## config.mk

```make
export PLATFORM = ihp-sg13g2
export DESIGN_NAME = lane_route_sched
export DESIGN_NICKNAME = d
export VERILOG_FILES = /design/src/rtl/lane_route_sched.sv
export SDC_FILE = /design/constraint.sdc
export NUM_CORES = 1
export LEC_CHECK = 0
export ABC_AREA = 1
export BUFFER_PORTS_ARGS = -buffer_cell sg13g2_buf_4
export CAP_MARGIN = 15
export CORE_MARGIN = 22
export CORE_UTILIZATION = 57
export CTS_CLUSTER_DIAMETER = 50
export DETAILED_ROUTE_END_ITERATION = 7
export MAX_ROUTING_LAYER = Metal4
export PLACE_DENSITY_LB_ADDON = 0.25
export SYNTH_ARGS = -nofsm -noshare
export SYNTH_HDL_FRONTEND = slang
export SYNTH_SLANG_ARGS = --single-unit
```

## constraint.sdc

```tcl
create_clock -name CLK -period 3.7 [get_ports CLK]
set_input_delay 0.37 -clock CLK [delete_from_list [all_inputs] [get_ports CLK]]
set_output_delay 0.37 -clock CLK [all_outputs]
set_load 0.1 [all_outputs]
```

## src/rtl/lane_route_sched.sv

```systemverilog
// Lane router scheduler: routes per-lane flag and data fields through active
// selector tables into a single output register on a valid/ready stream.
// New tables are captured into a shadow copy and only become active at a frame
// boundary once the output register has drained, counted by epoch.
module lane_route_sched #(
  parameter int LANES   = 4,
  parameter int DATA_W  = 2,
  parameter int SEL_W   = 2,
  parameter int EPOCH_W = 4
) (
  input  logic                      CLK,
  input  logic                      ASYNCRESET,
  input  logic                      in_valid,
  output logic                      in_ready,
  input  logic [LANES-1:0]          in_flag,
  input  logic [LANES*DATA_W-1:0]   in_data,
  input  logic                      in_last,
  output logic                      out_valid,
  input  logic                      out_ready,
  output logic [LANES-1:0]          out_flag,
  output logic [LANES*DATA_W-1:0]   out_data,
  output logic                      out_last,
  input  logic                      cfg_valid,
  output logic                      cfg_ready,
  input  logic [LANES*SEL_W-1:0]    cfg_flag_sel,
  input  logic [LANES*SEL_W-1:0]    cfg_data_sel,
  output logic                      busy,
  output logic [EPOCH_W-1:0]        epoch
);

  localparam logic [1:0] ST_RUN   = 2'd0;
  localparam logic [1:0] ST_PEND  = 2'd1;
  localparam logic [1:0] ST_DRAIN = 2'd2;
  localparam logic [1:0] ST_APPLY = 2'd3;

  // Reset flag table reverses lane order; reset data table is identity.
  function automatic logic [LANES*SEL_W-1:0] reversal_table();
    logic [LANES*SEL_W-1:0] t;
    t = '0;
    for (int i = 0; i < LANES; i++) t[i*SEL_W +: SEL_W] = SEL_W'(LANES - 1 - i);
    return t;
  endfunction

  function automatic logic [LANES*SEL_W-1:0] identity_table();
    logic [LANES*SEL_W-1:0] t;
    t = '0;
    for (int i = 0; i < LANES; i++) t[i*SEL_W +: SEL_W] = SEL_W'(i);
    return t;
  endfunction

  localparam logic [LANES*SEL_W-1:0] DEF_FLAG_SEL = reversal_table();
  localparam logic [LANES*SEL_W-1:0] DEF_DATA_SEL = identity_table();

  logic [1:0]               state;
  logic                     frame_open;
  logic                     load;
  logic [LANES*SEL_W-1:0]   act_flag_sel;
  logic [LANES*SEL_W-1:0]   act_data_sel;
  logic [LANES*SEL_W-1:0]   shd_flag_sel;
  logic [LANES*SEL_W-1:0]   shd_data_sel;
  logic [LANES-1:0]         routed_flag;
  logic [LANES*DATA_W-1:0]  routed_data;

  // A pending config holds off the first beat of the next frame but never splits an open one.
  assign in_ready  = (!out_valid || out_ready) && !((state != ST_RUN) && !frame_open);
  assign load      = in_valid && in_ready;
  assign cfg_ready = (state == ST_RUN);
  assign busy      = (state != ST_RUN);

  // Crossbar: every output lane picks its flag and data source independently.
  always_comb begin
    routed_flag = '0;
    routed_data = '0;
    for (int i = 0; i < LANES; i++) begin
      routed_flag[i] = in_flag[act_flag_sel[i*SEL_W +: SEL_W]];
      routed_data[i*DATA_W +: DATA_W] = in_data[act_data_sel[i*SEL_W +: SEL_W]*DATA_W +: DATA_W];
    end
  end

  // Output register: load on accept, clear only when drained with nothing new behind it.
  always_ff @(posedge CLK or posedge ASYNCRESET) begin
    if (ASYNCRESET) begin
      out_valid <= 1'b0;
      out_flag  <= '0;
      out_data  <= '0;
      out_last  <= 1'b0;
    end else if (load) begin
      out_valid <= 1'b1;
      out_flag  <= routed_flag;
      out_data  <= routed_data;
      out_last  <= in_last;
    end else if (out_ready) begin
      out_valid <= 1'b0;
    end
  end

  // Track whether the stream is in the middle of a frame.
  always_ff @(posedge CLK or posedge ASYNCRESET) begin
    if (ASYNCRESET) begin
      frame_open <= 1'b0;
    end else if (load) begin
      frame_open <= !in_last;
    end
  end

  // Config sequencer: capture to shadow, wait for frame close and empty output, then swap tables.
  always_ff @(posedge CLK or posedge ASYNCRESET) begin
    if (ASYNCRESET) begin
      state        <= ST_RUN;
      epoch        <= '0;
      act_flag_sel <= DEF_FLAG_SEL;
      act_data_sel <= DEF_DATA_SEL;
      shd_flag_sel <= DEF_FLAG_SEL;
      shd_data_sel <= DEF_DATA_SEL;
    end else begin
      case (state)
        ST_RUN: begin
          if (cfg_valid) begin
            shd_flag_sel <= cfg_flag_sel;
            shd_data_sel <= cfg_data_sel;
            state        <= ST_PEND;
          end
        end
        ST_PEND: begin
          if (!frame_open) state <= ST_DRAIN;
        end
        ST_DRAIN: begin
          if (!out_valid || out_ready) state <= ST_APPLY;
        end
        default: begin
          act_flag_sel <= shd_flag_sel;
          act_data_sel <= shd_data_sel;
          epoch        <= epoch + EPOCH_W'(1);
          state        <= ST_RUN;
        end
      endcase
    end
  end

endmodule

```

## ihp-sg13g2_excerpts/config.mk

```make
# From ihp-sg13g2/config.mk (excerpt)
# The design's config.mk overrides what is set with ?=.
export DONT_USE_CELLS += \
sg13g2_lgcp_1 \
sg13g2_sighold \
sg13g2_slgcp_1 \
sg13g2_dfrbp_2
export IO_PLACER_V ?= Metal2
export IO_PLACER_H ?= Metal3
export CORE_MARGIN ?= 17.5
export PLACE_DENSITY ?= 0.65
export MIN_ROUTING_LAYER    ?= Metal2
export MAX_ROUTING_LAYER    ?= Metal5
```

## ihp-sg13g2_excerpts/tech.lef

```lef
# From ihp-sg13g2/lef/sg13g2_tech.lef (excerpt)
LAYER Metal2
  TYPE ROUTING ;
  DIRECTION VERTICAL ;
  PITCH 0.48 ;
  WIDTH 0.20 ;
END Metal2
LAYER Metal3
  TYPE ROUTING ;
  DIRECTION HORIZONTAL ;
  PITCH 0.42 ;
  WIDTH 0.20 ;
END Metal3
LAYER Metal4
  TYPE ROUTING ;
  DIRECTION VERTICAL ;
  PITCH 0.48 ;
  WIDTH 0.20 ;
END Metal4
LAYER Metal5
  TYPE ROUTING ;
  DIRECTION HORIZONTAL ;
  PITCH 0.42 ;
  WIDTH 0.20 ;
END Metal5
# From ihp-sg13g2/lef/sg13g2_stdcell.lef (excerpt)
SITE CoreSite
  CLASS CORE ;
  SIZE 0.48 BY 3.78 ;
END CoreSite
```

## ihp-sg13g2_excerpts/setRC.tcl

```tcl
# From ihp-sg13g2/setRC.tcl (excerpt)
# Resistance in kohm and capacitance in pF, per um of wire. Final timing uses extracted values instead.
set_layer_rc -layer Metal2 -resistance 2.53519E-03 -capacitance 1.69121E-04
set_layer_rc -layer Metal3 -resistance 1.54329E-03 -capacitance 1.82832E-04
set_layer_rc -layer Metal4 -resistance 6.31424E-04 -capacitance 1.66454E-04
set_layer_rc -layer Metal5 -resistance 6.84051E-04 -capacitance 8.57431E-05
set_wire_rc -signal -resistance 2.07259E-03 -capacitance 1.73072E-04
set_wire_rc -clock -resistance 2.48603E-03 -capacitance 1.44812E-04
```

## ihp-sg13g2_excerpts/cells.lib

```liberty
/* Excerpt of the cell library that the flow read, with its values unchanged. It holds, for a
   selection of cell families, the type with the most instances after synthesis (run 1). Some cells
   of the worst setup path after synthesis (run 1) are included. Some of that path's arcs have their
   delay table, in full. The other tables are samples, cut to their first index points. Everything
   else is left out. */
/* ihp-sg13g2/lib/sg13g2_stdcell_typ_1p20V_25C.lib */
library (sg13g2_stdcell_typ_1p20V_25C) {
  delay_model : table_lookup;
  capacitive_load_unit (1,pf);
  leakage_power_unit : "1pW";
  time_unit : "1ns";
  voltage_unit : "1V";
  input_threshold_pct_fall : 50;
  input_threshold_pct_rise : 50;
  nom_temperature : 25;
  nom_voltage : 1.2;
  output_threshold_pct_fall : 50;
  output_threshold_pct_rise : 50;
  slew_lower_threshold_pct_fall : 20;
  slew_lower_threshold_pct_rise : 20;
  slew_upper_threshold_pct_fall : 80;
  slew_upper_threshold_pct_rise : 80;
  operating_conditions (sg13g2_stdcell_typ_1p20V_25C) {
    process : 1;
    temperature : 25;
    voltage : 1.2;
  }
  power_lut_template (POWER_7x7ds1) {
    variable_1 : input_transition_time;
    variable_2 : total_output_net_capacitance;
  }
  lu_table_template (TIMING_DELAY_7x7ds1) {
    variable_1 : input_net_transition;
    variable_2 : total_output_net_capacitance;
  }
  power_lut_template (passive_POWER_7x1ds1) {
    variable_1 : input_transition_time;
  }
  cell (sg13g2_dfrbpq_1) {
    area : 48.9888;
    cell_leakage_power : 510.516;
    pin (Q) {
      direction : "output";
      function : "IQ";
      timing () {
        related_pin : "CLK";
        timing_sense : non_unate;
        timing_type : rising_edge;
        cell_fall (TIMING_DELAY_7x7ds1) {
          index_1 ("0.0186, 0.0966, 0.174, 0.3294, 0.6408, 1.263, 2.5074");
          index_2 ("0.001, 0.0234, 0.039, 0.0648, 0.108, 0.18, 0.3");
          values ( \
            "0.154285, 0.209118, 0.243731, 0.300859, 0.396453, 0.555453, 0.820278", \
            "0.191894, 0.246853, 0.281603, 0.338701, 0.434144, 0.593605, 0.857955", \
            "0.217177, 0.272107, 0.306819, 0.363899, 0.459339, 0.618299, 0.883161", \
            "0.253708, 0.308658, 0.343414, 0.400468, 0.495945, 0.654813, 0.919667", \
            "0.304544, 0.359502, 0.394272, 0.451322, 0.546755, 0.705678, 0.97054", \
            "0.373717, 0.428682, 0.463415, 0.520528, 0.615938, 0.774976, 1.03977", \
            "0.460282, 0.51517, 0.549932, 0.607023, 0.702482, 0.861511, 1.12629" \
          );
        }
      }
    }
    pin (CLK) {
      direction : "input";
      capacitance : 0.00276968;
      rise_capacitance : 0.00296935;
      fall_capacitance : 0.00253673;
      internal_power () {
        rise_power (passive_POWER_7x1ds1) {
          index_1 ("0.0186, 0.0966");
          values ( \
            "0.0110468, 0.0106605" \
          );
        }
      }
    }
    pin (D) {
      direction : "input";
      capacitance : 0.00141962;
      rise_capacitance : 0.00140953;
      fall_capacitance : 0.00142972;
    }
    pin (RESET_B) {
      direction : "input";
      capacitance : 0.00508666;
      rise_capacitance : 0.00509659;
      fall_capacitance : 0.00507838;
    }
    ff (IQ,IQN) {
      clear : "RESET_B'";
      clocked_on : "CLK";
      next_state : "D";
    }
  }
  cell (sg13g2_inv_1) {
    area : 5.4432;
    cell_leakage_power : 63.0032;
    pin (Y) {
      direction : "output";
      function : "!(A)";
    }
    pin (A) {
      direction : "input";
      capacitance : 0.00286745;
      rise_capacitance : 0.0029192;
      fall_capacitance : 0.00281571;
    }
  }
  cell (sg13g2_nand2_1) {
    area : 7.2576;
    cell_leakage_power : 81.2456;
    pin (Y) {
      direction : "output";
      function : "!(A*B)";
      internal_power () {
        related_pin : "B";
        rise_power (POWER_7x7ds1) {
          index_1 ("0.0186, 0.0966");
          index_2 ("0.001, 0.0234, 0.039");
          values ( \
            "0.00191815, 0.00206323, 0.00203896", \
            "0.00176814, 0.00192937, 0.00193448" \
          );
        }
      }
    }
    pin (A) {
      direction : "input";
      capacitance : 0.00288593;
      rise_capacitance : 0.00292764;
      fall_capacitance : 0.00284422;
    }
    pin (B) {
      direction : "input";
      capacitance : 0.00297812;
      rise_capacitance : 0.00309603;
      fall_capacitance : 0.0028602;
    }
  }
  cell (sg13g2_nor2_1) {
    area : 7.2576;
    cell_leakage_power : 82.9235;
    pin (Y) {
      direction : "output";
      function : "!(A+B)";
    }
    pin (A) {
      direction : "input";
      capacitance : 0.00304068;
      rise_capacitance : 0.00301218;
      fall_capacitance : 0.00306918;
    }
    pin (B) {
      direction : "input";
      capacitance : 0.00291906;
      rise_capacitance : 0.00299277;
      fall_capacitance : 0.00284534;
    }
  }
  cell (sg13g2_nor2_2) {
    area : 10.8864;
    pin (Y) {
      direction : "output";
      function : "!(A+B)";
      timing () {
        related_pin : "A";
        timing_sense : negative_unate;
        timing_type : combinational;
        cell_rise (TIMING_DELAY_7x7ds1) {
          index_1 ("0.0186, 0.0966, 0.174, 0.3294, 0.6408, 1.263, 2.5074");
          index_2 ("0.001, 0.0234, 0.039, 0.0648, 0.108, 0.18, 0.3");
          values ( \
            "0.0393946, 0.106203, 0.15156, 0.226241, 0.351065, 0.55913, 0.905332", \
            "0.0627281, 0.136898, 0.183051, 0.258155, 0.383367, 0.591488, 0.938075", \
            "0.0745904, 0.16073, 0.209575, 0.286174, 0.411712, 0.620061, 0.966714", \
            "0.0886413, 0.198483, 0.254663, 0.338018, 0.468399, 0.678387, 1.02547", \
            "0.103554, 0.253653, 0.325128, 0.424193, 0.570256, 0.792368, 1.14477", \
            "0.12346, 0.326083, 0.422011, 0.551189, 0.728166, 0.984079, 1.36435", \
            "0.151259, 0.4223, 0.551574, 0.725507, 0.961217, 1.27751, 1.72753" \
          );
        }
      }
      timing () {
        related_pin : "B";
        timing_sense : negative_unate;
        timing_type : combinational;
        cell_fall (TIMING_DELAY_7x7ds1) {
          index_1 ("0.0186, 0.0966, 0.174, 0.3294, 0.6408, 1.263, 2.5074");
          index_2 ("0.001, 0.0234, 0.039, 0.0648, 0.108, 0.18, 0.3");
          values ( \
            "0.0197571, 0.0476104, 0.0650549, 0.0937577, 0.141823, 0.221673, 0.354802", \
            "0.0386333, 0.0870498, 0.10944, 0.141944, 0.191559, 0.271936, 0.405015", \
            "0.0485818, 0.112864, 0.141504, 0.180362, 0.23623, 0.320312, 0.454285", \
            "0.060578, 0.150354, 0.188545, 0.239802, 0.308881, 0.40617, 0.549165", \
            "0.0757694, 0.202549, 0.257308, 0.327136, 0.420615, 0.5438, 0.714947", \
            "0.0931214, 0.270547, 0.349765, 0.451501, 0.580804, 0.751288, 0.973879", \
            "0.108972, 0.352664, 0.46555, 0.612956, 0.803258, 1.04346, 1.35258" \
          );
        }
      }
    }
    pin (A) {
      direction : "input";
      capacitance : 0.00580332;
      rise_capacitance : 0.0057576;
      fall_capacitance : 0.00584904;
    }
    pin (B) {
      direction : "input";
      capacitance : 0.00560432;
      rise_capacitance : 0.00575112;
      fall_capacitance : 0.00545751;
    }
  }
}
```

# Yosys cells after proc, flatten, opt, wreduce, memory -nomap -nowiden
# Cells that the tools add are included.
# W data, S select, Z words.
[totals]
register_bits = 53
latch_bits = 0
ramBits = 0
rom_bits = 0
out_inout_bits = 21
mem_count = 0
[classes]
add_sub_neg = 1
n_mul = 0
div = 0
n_lt_le_gt_ge = 4
eq_ne = 5
shifts = 4
n_mux = 14
bitwise = 0
n_reduce_logical = 14
[op_table]
columns = ["operator", "n"]
rows = [
  ["$shiftx A8 B4 Y2", 4],
  ["$lt A2 B3 Y1 const B", 4],
  ["$bmux W1 S2", 4],
  ["$mux W1", 6],
  ["$mux W2", 3],
  ["$ne A2 B2 Y1 const B", 3],
  ["$pmux W2 S3", 1],
  ["$add A4 B1 Y4 const B", 1],
  ["$logic_not A1 Y1", 4],
  ["$reduce_bool A2 Y1", 2],
  ["$logic_and A1 B1 Y1", 3],
  ["$reduce_and A3 Y1", 1],
  ["$reduce_or A3 Y1", 1],
  ["$eq A2 B1 Y1 const B", 1],
  ["$eq A2 B2 Y1 const B", 1],
  ["$logic_not A2 Y1", 1],
  ["$reduce_and A2 Y1", 1],
  ["$logic_or A1 B1 Y1", 1],
]

# Logic depth before layout (Yosys ltp)
# Gate-level depths: netlist (run 1).
[depth]
depth_word = 6
mapped_depth = 8
depth_no_buf = 6

# Worst setup path after synthesis (run 1)
# Ideal clock, no wire load.
[synth_timing]
kind = "flip-flop to output port"
from = "register state[1]"
to = "output in_ready"
arrival_time_ns = 1.307
required_ns = 3.330
path_slack_ns = 2.023
stages_incl_launch_ff = 4
n_path_buf = 0
cell_sequence = "dfrbpq_1 nor2_2 nor2_2 nor2_1"
[synth_via]
elab_chain_len = 4
[synth_rtl]
columns = ["item", "line", "text"]
rows = [
  ["start, declared", "54", "logic [1:0] state;"],
  ["start signal, assigned", "109", "state <= ST_RUN;"],
  ["start signal, assigned", "121", "state <= ST_PEND;"],
  ["start signal, assigned", "125", "if (!frame_open) state <= ST_DRAIN;"],
  ["$reduce_bool A2 Y1", "65", "assign in_ready = (!out_valid || out_ready) && !((state != ST_RUN) && !frame_open);"],
  ["$logic_and A1 B1 Y1", "65", ""],
  ["$logic_not A1 Y1", "65", ""],
  ["$logic_and A1 B1 Y1", "65", ""],
  ["end, declared", "14", "output logic in_ready,"],
]
# Every way passes these cells.

# The excerpt's cells in the synthesized netlist (run 1)
[synth_cell_usage]
columns = ["cell_type", "n", "area_um2"]
rows = [
  ["nand2_1", 104, 754.8],
  ["nor2_1", 72, 522.5],
  ["dfrbpq_1", 53, 2596.4],
  ["inv_1", 31, 168.7],
  ["nor2_2", 2, 21.8],
  ["other types (16)", 61, 713.1],
  ["all cells", 323, 4777.3],
]

# Slew, load and delay along the worst setup path after synthesis (run 1)
# Ideal clock, no wire load.
[synth_launch]
kind = "flip-flop to output port"
launch_clk_at_ns = 0.0000
[synth_arcs]
columns = ["cell_type", "arc", "edges", "in_slew_ns", "load_cap_pF", "arc_delay_ns"]
rows = [
  ["dfrbpq_1", "CLK to Q", "rise to fall", 0.0000, 0.0175, 0.1856],
  ["nor2_2", "A to Y", "fall to rise", 0.0617, 0.1116, 0.3795],
  ["nor2_2", "B to Y", "rise to fall", 0.4697, 0.0082, 0.1019],
  ["nor2_1", "B to Y", "fall to rise", 0.0865, 0.1000, 0.6401],
]
[synth_path_end]
arrival_time_ns = 1.3070
required_ns = 3.3300
path_slack_ns = 2.0230

==> reports/metrics.yaml, run 1 <==
synth:
  synth_largest_area_cell: "dfrbpq_1"
  yosys_warnings: 1
  synth_seq_area_share_pct: 54.3
  synth.distinct_cells: 21
  synth.area.top_cells: "dfrbpq_1 54%, nand2_1 16%, nor2_1 11%"
  syn_inst: 323
  synth_nets: 357
  netlist_area_mm2: 0.00478
  syn_avg_cell_area_um2: 14.8
  ys_ff_latch: 53
  netlist.area_leader.share_pct: 54.3
worst_setup_path:
  cp-startpoint: "ASYNCRESET"
  end_kind: "asynchronous set/reset pin"
  worstPathMaxFanout: 8
  crit_buf_inv: 6
  cp-start-kind: "input port"
  r2r_cells: 5
  max_stage_delay_ps: 250
  r2r_slack_ps: 2460
  required_ps: 3750
  endpoint: "shd_flag_sel[6]"
  cp_slowest_cell: "buf_1"
  cp.depth: 6
  timing.rr.start: "state[1]"
  crit_type: "in -> async"
  crit_top_cell: "buf_1"
  critPathArrivalTime_ps: 1510
  cp_top_family: "buffers and inverters"
  r2r_end: "act_data_sel[6]"
  path_cells: "buf_4 > inv_1 > buf_1 > buf_1 > buf_1 > buf_1"
sta:
  tns_ps: 0
  clock_skew_ps: 5.85
  rsz0062_at_grt: "no"
  finalCritPeriodShare_pct: 39.4
  fmax_mhz: 687
  worst_hold_slack_ps: 285
  slew_headroom_pct: 89.6
  finalHoldViolations: 0
  worst_slack_ps: 2240
  final_max_slew_viol_count: 0
  drv_fanout: 0
  final-setup-viol-count: 0
  finalWorstPathRequiredPeriod_ps: 1460
  tightest_slew_ps: 260
clock_network:
  cts.sinks: 53
  root_buffer: "buf_4"
  ctsResizeCount: 0
  clk_latency_ps: 230
  numCtsBuffers: 9
  cts_tree: "built"
  ctsHoldBuffers: 0
  h-tree-depth: 3
  path_clk_slew_ps: 50
  postCtsSetupRepairBufs: 0
  clock_path_buffers: 2
layout:
  num-fill-cells: 414
  nets: 430
  antenna_cells: 0
  instances_no_fill: 397
  area_delta_synth_final_pct: 19.4
  final_layout_size_suffix_gt1_share_pct: 17.1
floorplanning:
  dieArea_mm2: 0.0184
  ioPinCount: 55
  start_util_pct: 57.7
  die-height_um: 136
  n_tap_cell: 0
  die_x_um: 136
  row_count: 24
  core-area_mm2: 0.00827
drt:
  drt-wirelength-per-cell_um: 19.7
  drt_first_pass_iters: 4
  detail_route.wirelength_um: 7800
  drt_iter0_drc: 104
  ant_nets: 0
  drc: 0
  num_vias: 2058
  avgViaCountPerCell: 5.18
min_path:
  hold_depth: 2
  min_from: "cfg_flag_sel[1]"
  hp-class: "in -> reg"
placed_design:
  portBuffers: 54
  dpl.cell_count: 385
  place_congestion: 0.614
  place_ws_ps: 1990
  dp_hpwl_um: 6430
run:
  cap_violations: 0
power_and_ir_drop:
  p_leak_nw: 195
  irDropWorstVdd_mv: 5.56
  power.density_mw_per_mm2: 444
global_routing:
  grt_max_degree: 9
  antenna_found_initial: 0
  grt-busiest-layer: "Metal2"
  track_usage_pct: 8.79
  grtUsagemetal4_pct: 0
  metal2_usage_pct: 16.6
  use_metal3_pct: 9.48
  overflow: 0
  grt_pass1_wl_um: 12900
  grt_pass1_vias: 2138
run_status:
  status: "finished clean"
## synth_stat cells
master	n
nand2_1	104
nor2_1	72
dfrbpq_1	53
inv_1	31
o21ai_1	12
a21oi_1	11
mux2_1	10
buf_1	5
buf_2	3
buf_4	3
nand2b_1	3
nor3_1	3
buf_8	2
nand3_1	2
nor2_2	2
xnor2_1	2
nand2_2	1
nand3b_1	1
nor2b_2	1
nor3_2	1
xor2_1	1
## worst min path at each step
stage | slack, ps | to
2_1_floorplan | 270 | shd_data_sel[2]
3_3_place_gp | 270 | epoch[3]
3_5_place_dp | 280 | epoch[3]
4_1_cts | 280 | shd_flag_sel[4]
5_1_grt | 270 | shd_flag_sel[1]
6_report | 280 | shd_flag_sel[1]
## logic make-up (layout without fill, tap and decap cells)
logic type | after synthesis | count (layout) | share of synthesized area, %
AOI/OAI and AO/OA | 23 | 23 | 4.37
buffers and inverters | 44 | 118 | 6.76
and+or+nand+nor | 190 | 190 | 29.8
xor gates and xnor gates | 3 | 3 | 0.912
DFF | 53 | 53 | 54.3
muxes | 10 | 10 | 3.80
## final cells by class
class	count	area [µm²]	share of cell area, %
clock buffer	9	131	2.29
clock inverter	3	16.3	0.286
inverter	31	169	2.96
multi-input combinational	226	1860	32.6
sequential	53	2600	45.5
timing repair buffer	75	936	16.4
## layout by cell type (no fill, tap or decap), types with 2 or more instances in the layout
master,n
nand2_1,104
nor2_1,72
buf_4,63
dfrbpq_1,53
inv_1,34
buf_1,21
o21ai_1,12
a21oi_1,11
mux2_1,10
nand2b_1,3
nor3_1,3
nor2_2,2
nand3_1,2
xnor2_1,2
## metal layers
metal	up-vias	wire, µm
Metal5	-	0
Metal1	1170	-
Metal4	0	81
Metal3	23	3380
Metal2	865	4340
## state kept, by name, summed over array words and instances (netlist names)
signal	flops
epoch	4
shd_flag_sel	8
out_last	1
act_data_sel	8
state	2
out_valid	1
shd_data_sel	8
out_flag	4
out_data	8
frame_open	1
act_flag_sel	8
## per-stage QoR
stage / utilization, % / area (µm²) / power, W
after floorplan: - / 4780 / 0.00208
after global placement: 67.2 / 5560 / 0.00232
after detailed placement: 67.2 / 5560 / 0.00235
after CTS: 69.0 / 5710 / 0.00255
after global routing: 69.0 / 5710 / 0.00268
final: 69.0 / 5710 / 0.00253
## report_power, final
part           internal, W  switching, W
Clock            0.0000920      0.000114
Sequential         0.00116      0.000113
Combinational     0.000346      0.000702
Total              0.00160      0.000930
No activity file was read; power rests on OpenSTA's default activity.
==> run 2, diff against run 1 <==
Settings changed: CORE_UTILIZATION 57 to 50.
Clock period 3.7 ns to 1.2 ns, I/O delays scaled along.
==> run 2 against run 1 <==
- utilization decreased by 5.9 points
- largest power group unchanged
- critical path depth shrank 2
- clock power rose to 3.1 times the previous value
==> reports/metrics.yaml, run 2 (synthesis gave the netlist of run 1 again) <==
global_routing:
  grt_max_degree: 9  # unchanged
  antenna_found_initial: 0  # unchanged
  grt_pass1_vias: 2105  # -1.5%
  overflow: 0  # unchanged
  grt_pass1_wl_um: 12500  # -3.0%
  track_usage_pct: 7.82  # -0.97 points
worst_setup_path:
  path_cells: "nor2_2 > nand2_1 > buf_4 > mux2_1"
  cp_top_family: "simple AND/OR/NAND/NOR gates"
  max_stage_delay_ps: 220  # -30 ps
  end_kind: "register"
  critPathArrivalTime_ps: 1090  # -420 ps
  crit_buf_inv: 1  # -5
  cp-start-kind: "register"
  required_ps: 1310  # -2440 ps
  cp_slowest_cell: "dfrbpq_1"
  worstPathMaxFanout: 8  # unchanged
  r2r_slack_ps: 220  # -2240 ps
  crit_type: "reg -> reg"
floorplanning:
  core-area_mm2: 0.00921  # +11%
  start_util_pct: 51.9  # -5.9 points
  die_x_um: 142  # +4.6%
  dieArea_mm2: 0.0201  # +9.3%
  n_tap_cell: 0  # unchanged
  ioPinCount: 55  # unchanged
  row_count: 25  # +4.2%
  die-height_um: 142  # +4.6%
sta:
  slew_headroom_pct: 91.2  # +1.6 points
  fmax_mhz: 1030
  tns_ps: 0  # unchanged
  final-setup-viol-count: 0  # unchanged
  tightest_slew_ps: 220  # -40.2 ps
  finalCritPeriodShare_pct: 81.3
  final_max_slew_viol_count: 0  # unchanged
  rsz0062_at_grt: "no"
  finalHoldViolations: 0  # unchanged
  finalWorstPathRequiredPeriod_ps: 975
  clock_skew_ps: 6.35  # +0.497 ps
  drv_fanout: 0  # unchanged
clock_network:
  ctsHoldBuffers: 0  # unchanged
  clk_latency_ps: 230  # about the same
  cts.sinks: 53  # unchanged
  clock_path_buffers: 2  # unchanged
  cts_tree: "built"
  numCtsBuffers: 9  # unchanged
  root_buffer: "buf_4"
  ctsResizeCount: 0  # unchanged
  path_clk_slew_ps: 50  # about the same
  postCtsSetupRepairBufs: 0  # unchanged
  h-tree-depth: 3  # unchanged
drt:
  drt_first_pass_iters: 4  # unchanged
  drc: 0  # unchanged
  detail_route.wirelength_um: 7740  # -0.81%
  ant_nets: 0  # unchanged
  dr_wl_metal4_um: 200  # +150%
  avgViaCountPerCell: 5.08  # -1.9%
  drt_iter0_drc: 79  # -24%
  drt-wirelength-per-cell_um: 19.1  # -3.0%
  wl_metal3_um: 3320  # -1.6%
  wl_metal2_um: 4220  # -2.9%
  num_vias: 2064  # +0.29%
power_and_ir_drop:
  irDropWorstVdd_mv: 15.9  # +180%
  p_leak_nw: 251  # +29%
  power.density_mw_per_mm2: 1350  # +200%
layout:
  antenna_cells: 0  # unchanged
  mostFrequentLayoutCell: "nand2_1"
  area_delta_synth_final_pct: 21.5
  final_layout_size_suffix_gt1_share_pct: 18.0  # +0.85 points
  most-common-layout-cells: "103 x nand2_1, 71 x nor2_1, 64 x buf_4, 53 x dfrbpq_1, 33 x inv_1"
  final_core_util_pct: 63.0  # -5.9 points
  nets: 439  # +2.1%
placed_design:
  portBuffers: 54  # unchanged
  dp_hpwl_um: 6550  # +1.8%
  place_congestion: 0.607  # -1.1%
run_status:
  status: "finished clean"
run:
  cap_violations: 0  # unchanged
min_path:
  hp-class: "in -> reg"
-- run 2: changes by cell type in the layout (fill, tap and decap cells not counted), sizes merged --
| cell | before | now |
|---|---|---|
| buf | 84 | 93 |
-- run 2: final timing paths --
check | startpoint | end | depth (start not counted)
min in group asynchronous | ASYNCRESET | out_flag[3] | 2
max in group asynchronous | ASYNCRESET | act_data_sel[5] | 4
max | state[1] | shd_data_sel[1] | 4
min | cfg_data_sel[2] | shd_data_sel[2] | 2
min reg2reg | epoch[3] | epoch[3] | 1
max reg2reg | state[1] | shd_data_sel[1] | 4
-- run 2: layout make-up --
type	instances	area (µm²)
clock buffers	9	131
multi-input cells	226	1870
repair buffers	84	1030
fillers	467	3400
flip-flops and latches	53	2600
clock inverters	3	16.3
inverters	31	171
-- run 2: where the power goes --
part,total [W],switching (W),internal (W)
Sequential,0.00392,0.000329,0.00359
Combinational,0.00327,0.00216,0.00110
Clock,0.000633,0.000349,0.000284
Total,0.00782,0.00284,0.00497
-- run 2: worst register-to-register path: stages (launching register included) --
cell and delay, ps:
dfrbpq_1 220, nor2_2 120, nand2_1 220, buf_4 160, mux2_1 140
-- run 2: through the flow --
stage / std cells / area (µm²) / hold slack [ps] / worst slack, ps / power [W]
final: 406 / 5800 / 35.8 / 225 / 0.00782
after global routing: 406 / 5800 / 13.8 / 121 / 0.00827
after global placement: 394 / 5660 / 273 / 270 / 0.00717
after detailed placement: 394 / 5660 / 276 / 230 / 0.00726
after CTS: 406 / 5800 / 29.2 / 210 / 0.00789
after floorplan: 323 / 4790 / 201 / 30.6 / 0.00642
-- run 2: per-layer routing --
metal | track usage [%] | part of all wire, % | vias to the layer above
Metal4 | 0.0471 | 2.6 | 0
Metal3 | 8.80 | 43 | 34
Metal1 | - | - | 1190
Metal2 | 14.3 | 54 | 840
Metal5 | - | 0 | -
==> run 3, diff against run 2 <==
Settings changed: CORE_UTILIZATION 50 to 55.
Clock period 1.2 ns to 0.9 ns, I/O delays scaled along.
==> run 3 against run 2 <==
- fmax is 4.4% higher
- critical endpoint is now out_flag[0]
- largest power group unchanged
- final area is 3.8% higher
- worst hold slack worse by 10 ps
- utilization is 8.3 points higher
- via count is 1.6% higher
- non-clock buffer count is 5 higher
- routed wire length is 3.8% higher
- setup slack worse by 260 ps
- largest cell class unchanged
- final cell count is 1.2% higher
- the flow now finishes with violations (negative setup slack)
- count of clock-buffer cells in the layout stayed put
==> reports/metrics.yaml, run 3 (synthesis gave the netlist of run 1 again) <==
global_routing:
  overflow: 0  # unchanged
  grt_pass1_wl_um: 13400  # +7.2%
  antenna_found_initial: 0  # unchanged
  grt_max_degree: 9  # unchanged
  grt_pass1_vias: 2253  # +7.0%
  track_usage_pct: 8.68  # +0.86 points
worst_setup_path:
  r2r_slack_ps: -30  # -260 ps
  cp_slowest_cell: "dfrbpq_2"
  cp-startpoint: "state[1]"
  timing.rr.start: "state[1]"
  worstPathMaxFanout: 5  # -3
  endpoint: "out_flag[0]"
  critPathArrivalTime_ps: 1050  # -40 ps
  r2r_end: "out_flag[0]"
  crit_type: "reg -> reg"
  cp_top_family: "simple AND/OR/NAND/NOR gates"
  max_stage_delay_ps: 210  # about the same
  crit_buf_inv: 1  # unchanged
  cp.depth: 6  # +2
  required_ps: 1010  # -300 ps
  cp-start-kind: "register"
  end_kind: "register"
  path_cells: "nor2_2 > nor2_2 > nor3_2 > buf_2 > nand2_1 > nand2_1"
  r2r_cells: 6  # +2
sta:
  finalHoldViolations: 0  # unchanged
  worst_hold_slack_ps: 25.7  # -10.1 ps
  tightest_slew_ps: 231  # +10.7 ps
  worst_slack_ps: -34.4  # -259 ps
  fmax_mhz: 1070  # +4.4%
  rsz0062_at_grt: "yes"
  clock_skew_ps: 5.34  # -1.00 ps
  final-setup-viol-count: 17  # +17
  finalWorstPathRequiredPeriod_ps: 934  # -40.8 ps
  finalCritPeriodShare_pct: 104  # +23 points
  tns_ps: -228  # -228 ps
  slew_headroom_pct: 90.8  # -0.42 points
  final_max_slew_viol_count: 0  # unchanged
  drv_fanout: 0  # unchanged
layout:
  final_layout_size_suffix_gt1_share_pct: 23.1  # +5.1 points
  mostFrequentLayoutCell: "nand2_1"
  num-fill-cells: 415  # -11%
  most-common-layout-cells: "99 x nand2_1, 71 x nor2_1, 64 x buf_4, 48 x dfrbpq_1, 33 x inv_1"
  regArea_mm2: 0.00261  # +0.35%
  final_core_util_pct: 71.3  # +8.3 points
  multi_input_area_mm2: 0.00189  # +1.2%
  antenna_cells: 0  # unchanged
  nets: 444  # +1.1%
  area_delta_synth_final_pct: 26.1
clock_network:
  h-tree-depth: 3  # unchanged
  cts_tree: "built"
  root_buffer: "buf_4"
  cts.sinks: 53  # unchanged
  clock_path_buffers: 2  # unchanged
  numCtsBuffers: 9  # unchanged
  clk_latency_ps: 230  # about the same
  path_clk_slew_ps: 50  # about the same
power_and_ir_drop:
  irDropWorstVdd_mv: 18.3  # +15%
  power_w: 0.0107  # +37%
  p_leak_nw: 192  # -24%
  power.density_mw_per_mm2: 1770  # +32%
drt:
  drc: 0  # unchanged
  avgViaCountPerCell: 5.10  # +0.41%
  ant_nets: 0  # unchanged
  drt-wirelength-per-cell_um: 19.5  # +2.5%
  drt_iter0_drc: 70  # -11%
  drt_first_pass_iters: 4  # unchanged
  detail_route.wirelength_um: 8030  # +3.8%
  num_vias: 2098  # +1.6%
floorplanning:
  row_count: 24  # -4.0%
  die_x_um: 137  # -3.2%
  core-area_mm2: 0.00845  # -8.3%
  dieArea_mm2: 0.0188  # -6.3%
  ioPinCount: 55  # unchanged
  die-height_um: 137  # -3.2%
  n_tap_cell: 0  # unchanged
  start_util_pct: 56.6  # +4.7 points
run:
  cap_violations: 0  # unchanged
min_path:
  hp-class: "in -> reg"
placed_design:
  place_congestion: 0.647  # +6.6%
  dp_hpwl_um: 6610  # +0.89%
  portBuffers: 54  # unchanged
  place_ws_ps: 5.24  # -224 ps
run_status:
  status: "finished, violations left"
  violations: "negative setup slack"
## run 3: changes by cell type in the layout (fill, tap and decap cells not counted), sizes merged
cell / change
buf: -3
dlygate4sd3: +8
## run 3: worst register-to-register path: stages (launching register included)
cell and delay (ps):
dfrbpq_2 210, nor2_2 120, nor2_2 70, nor3_2 170, buf_2 150, nand2_1 60
nand2_1 40
## run 3: where the power goes
| group | total [W] | switching [W] | internal (W) |
|---|---|---|---|
| Combinational | 0.00457 | 0.00296 | 0.00162 |
| Sequential | 0.00527 | 0.000466 | 0.00481 |
| Clock | 0.000834 | 0.000455 | 0.000378 |
| Total | 0.0107 | 0.00388 | 0.00680 |
## run 3: metal layers
layer	vias to the layer above	wire length, µm	track usage (%)
Metal1	1199	-	-
Metal2	867	4300	16.1
Metal3	32	3520	9.64
Metal4	0	207	0
Metal5	-	0	-
## run 3: worst min-delay path by stage
stage,depth (start not counted),start,endpoint
after global routing,3,in_last,out_last
after detailed placement,2,cfg_flag_sel[3],shd_flag_sel[3]
final,3,in_last,out_last
after global placement,2,cfg_flag_sel[1],shd_flag_sel[1]
after floorplan,1,cfg_data_sel[2],shd_data_sel[2]
after CTS,2,cfg_data_sel[2],shd_data_sel[2]
## run 3: per-stage QoR
step	area, µm²	instances
after floorplan	4800	323
after global placement	5680	389
after detailed placement	5680	389
after CTS	5880	403
after global routing	6020	411
final	6020	411
## run 3: area by class of cell
type / count / share of cell area, %
Clock buffer: 9 / 2.17
Multi-Input combinational cell: 226 / 31.3
Timing Repair Buffer: 89 / 20.2
Inverter: 31 / 2.83
Sequential cell: 53 / 43.3
Clock inverter: 3 / 0.271
## run 3: timing repair
action                                 4_1_cts  5_1_grt
setup buffers                                0        2
resized for setup                            4        6
hold buffers                                 2        6
endpoints found under the hold margin        2        6
setup endpoints to repair                   13       38
pin swaps                                    0        2
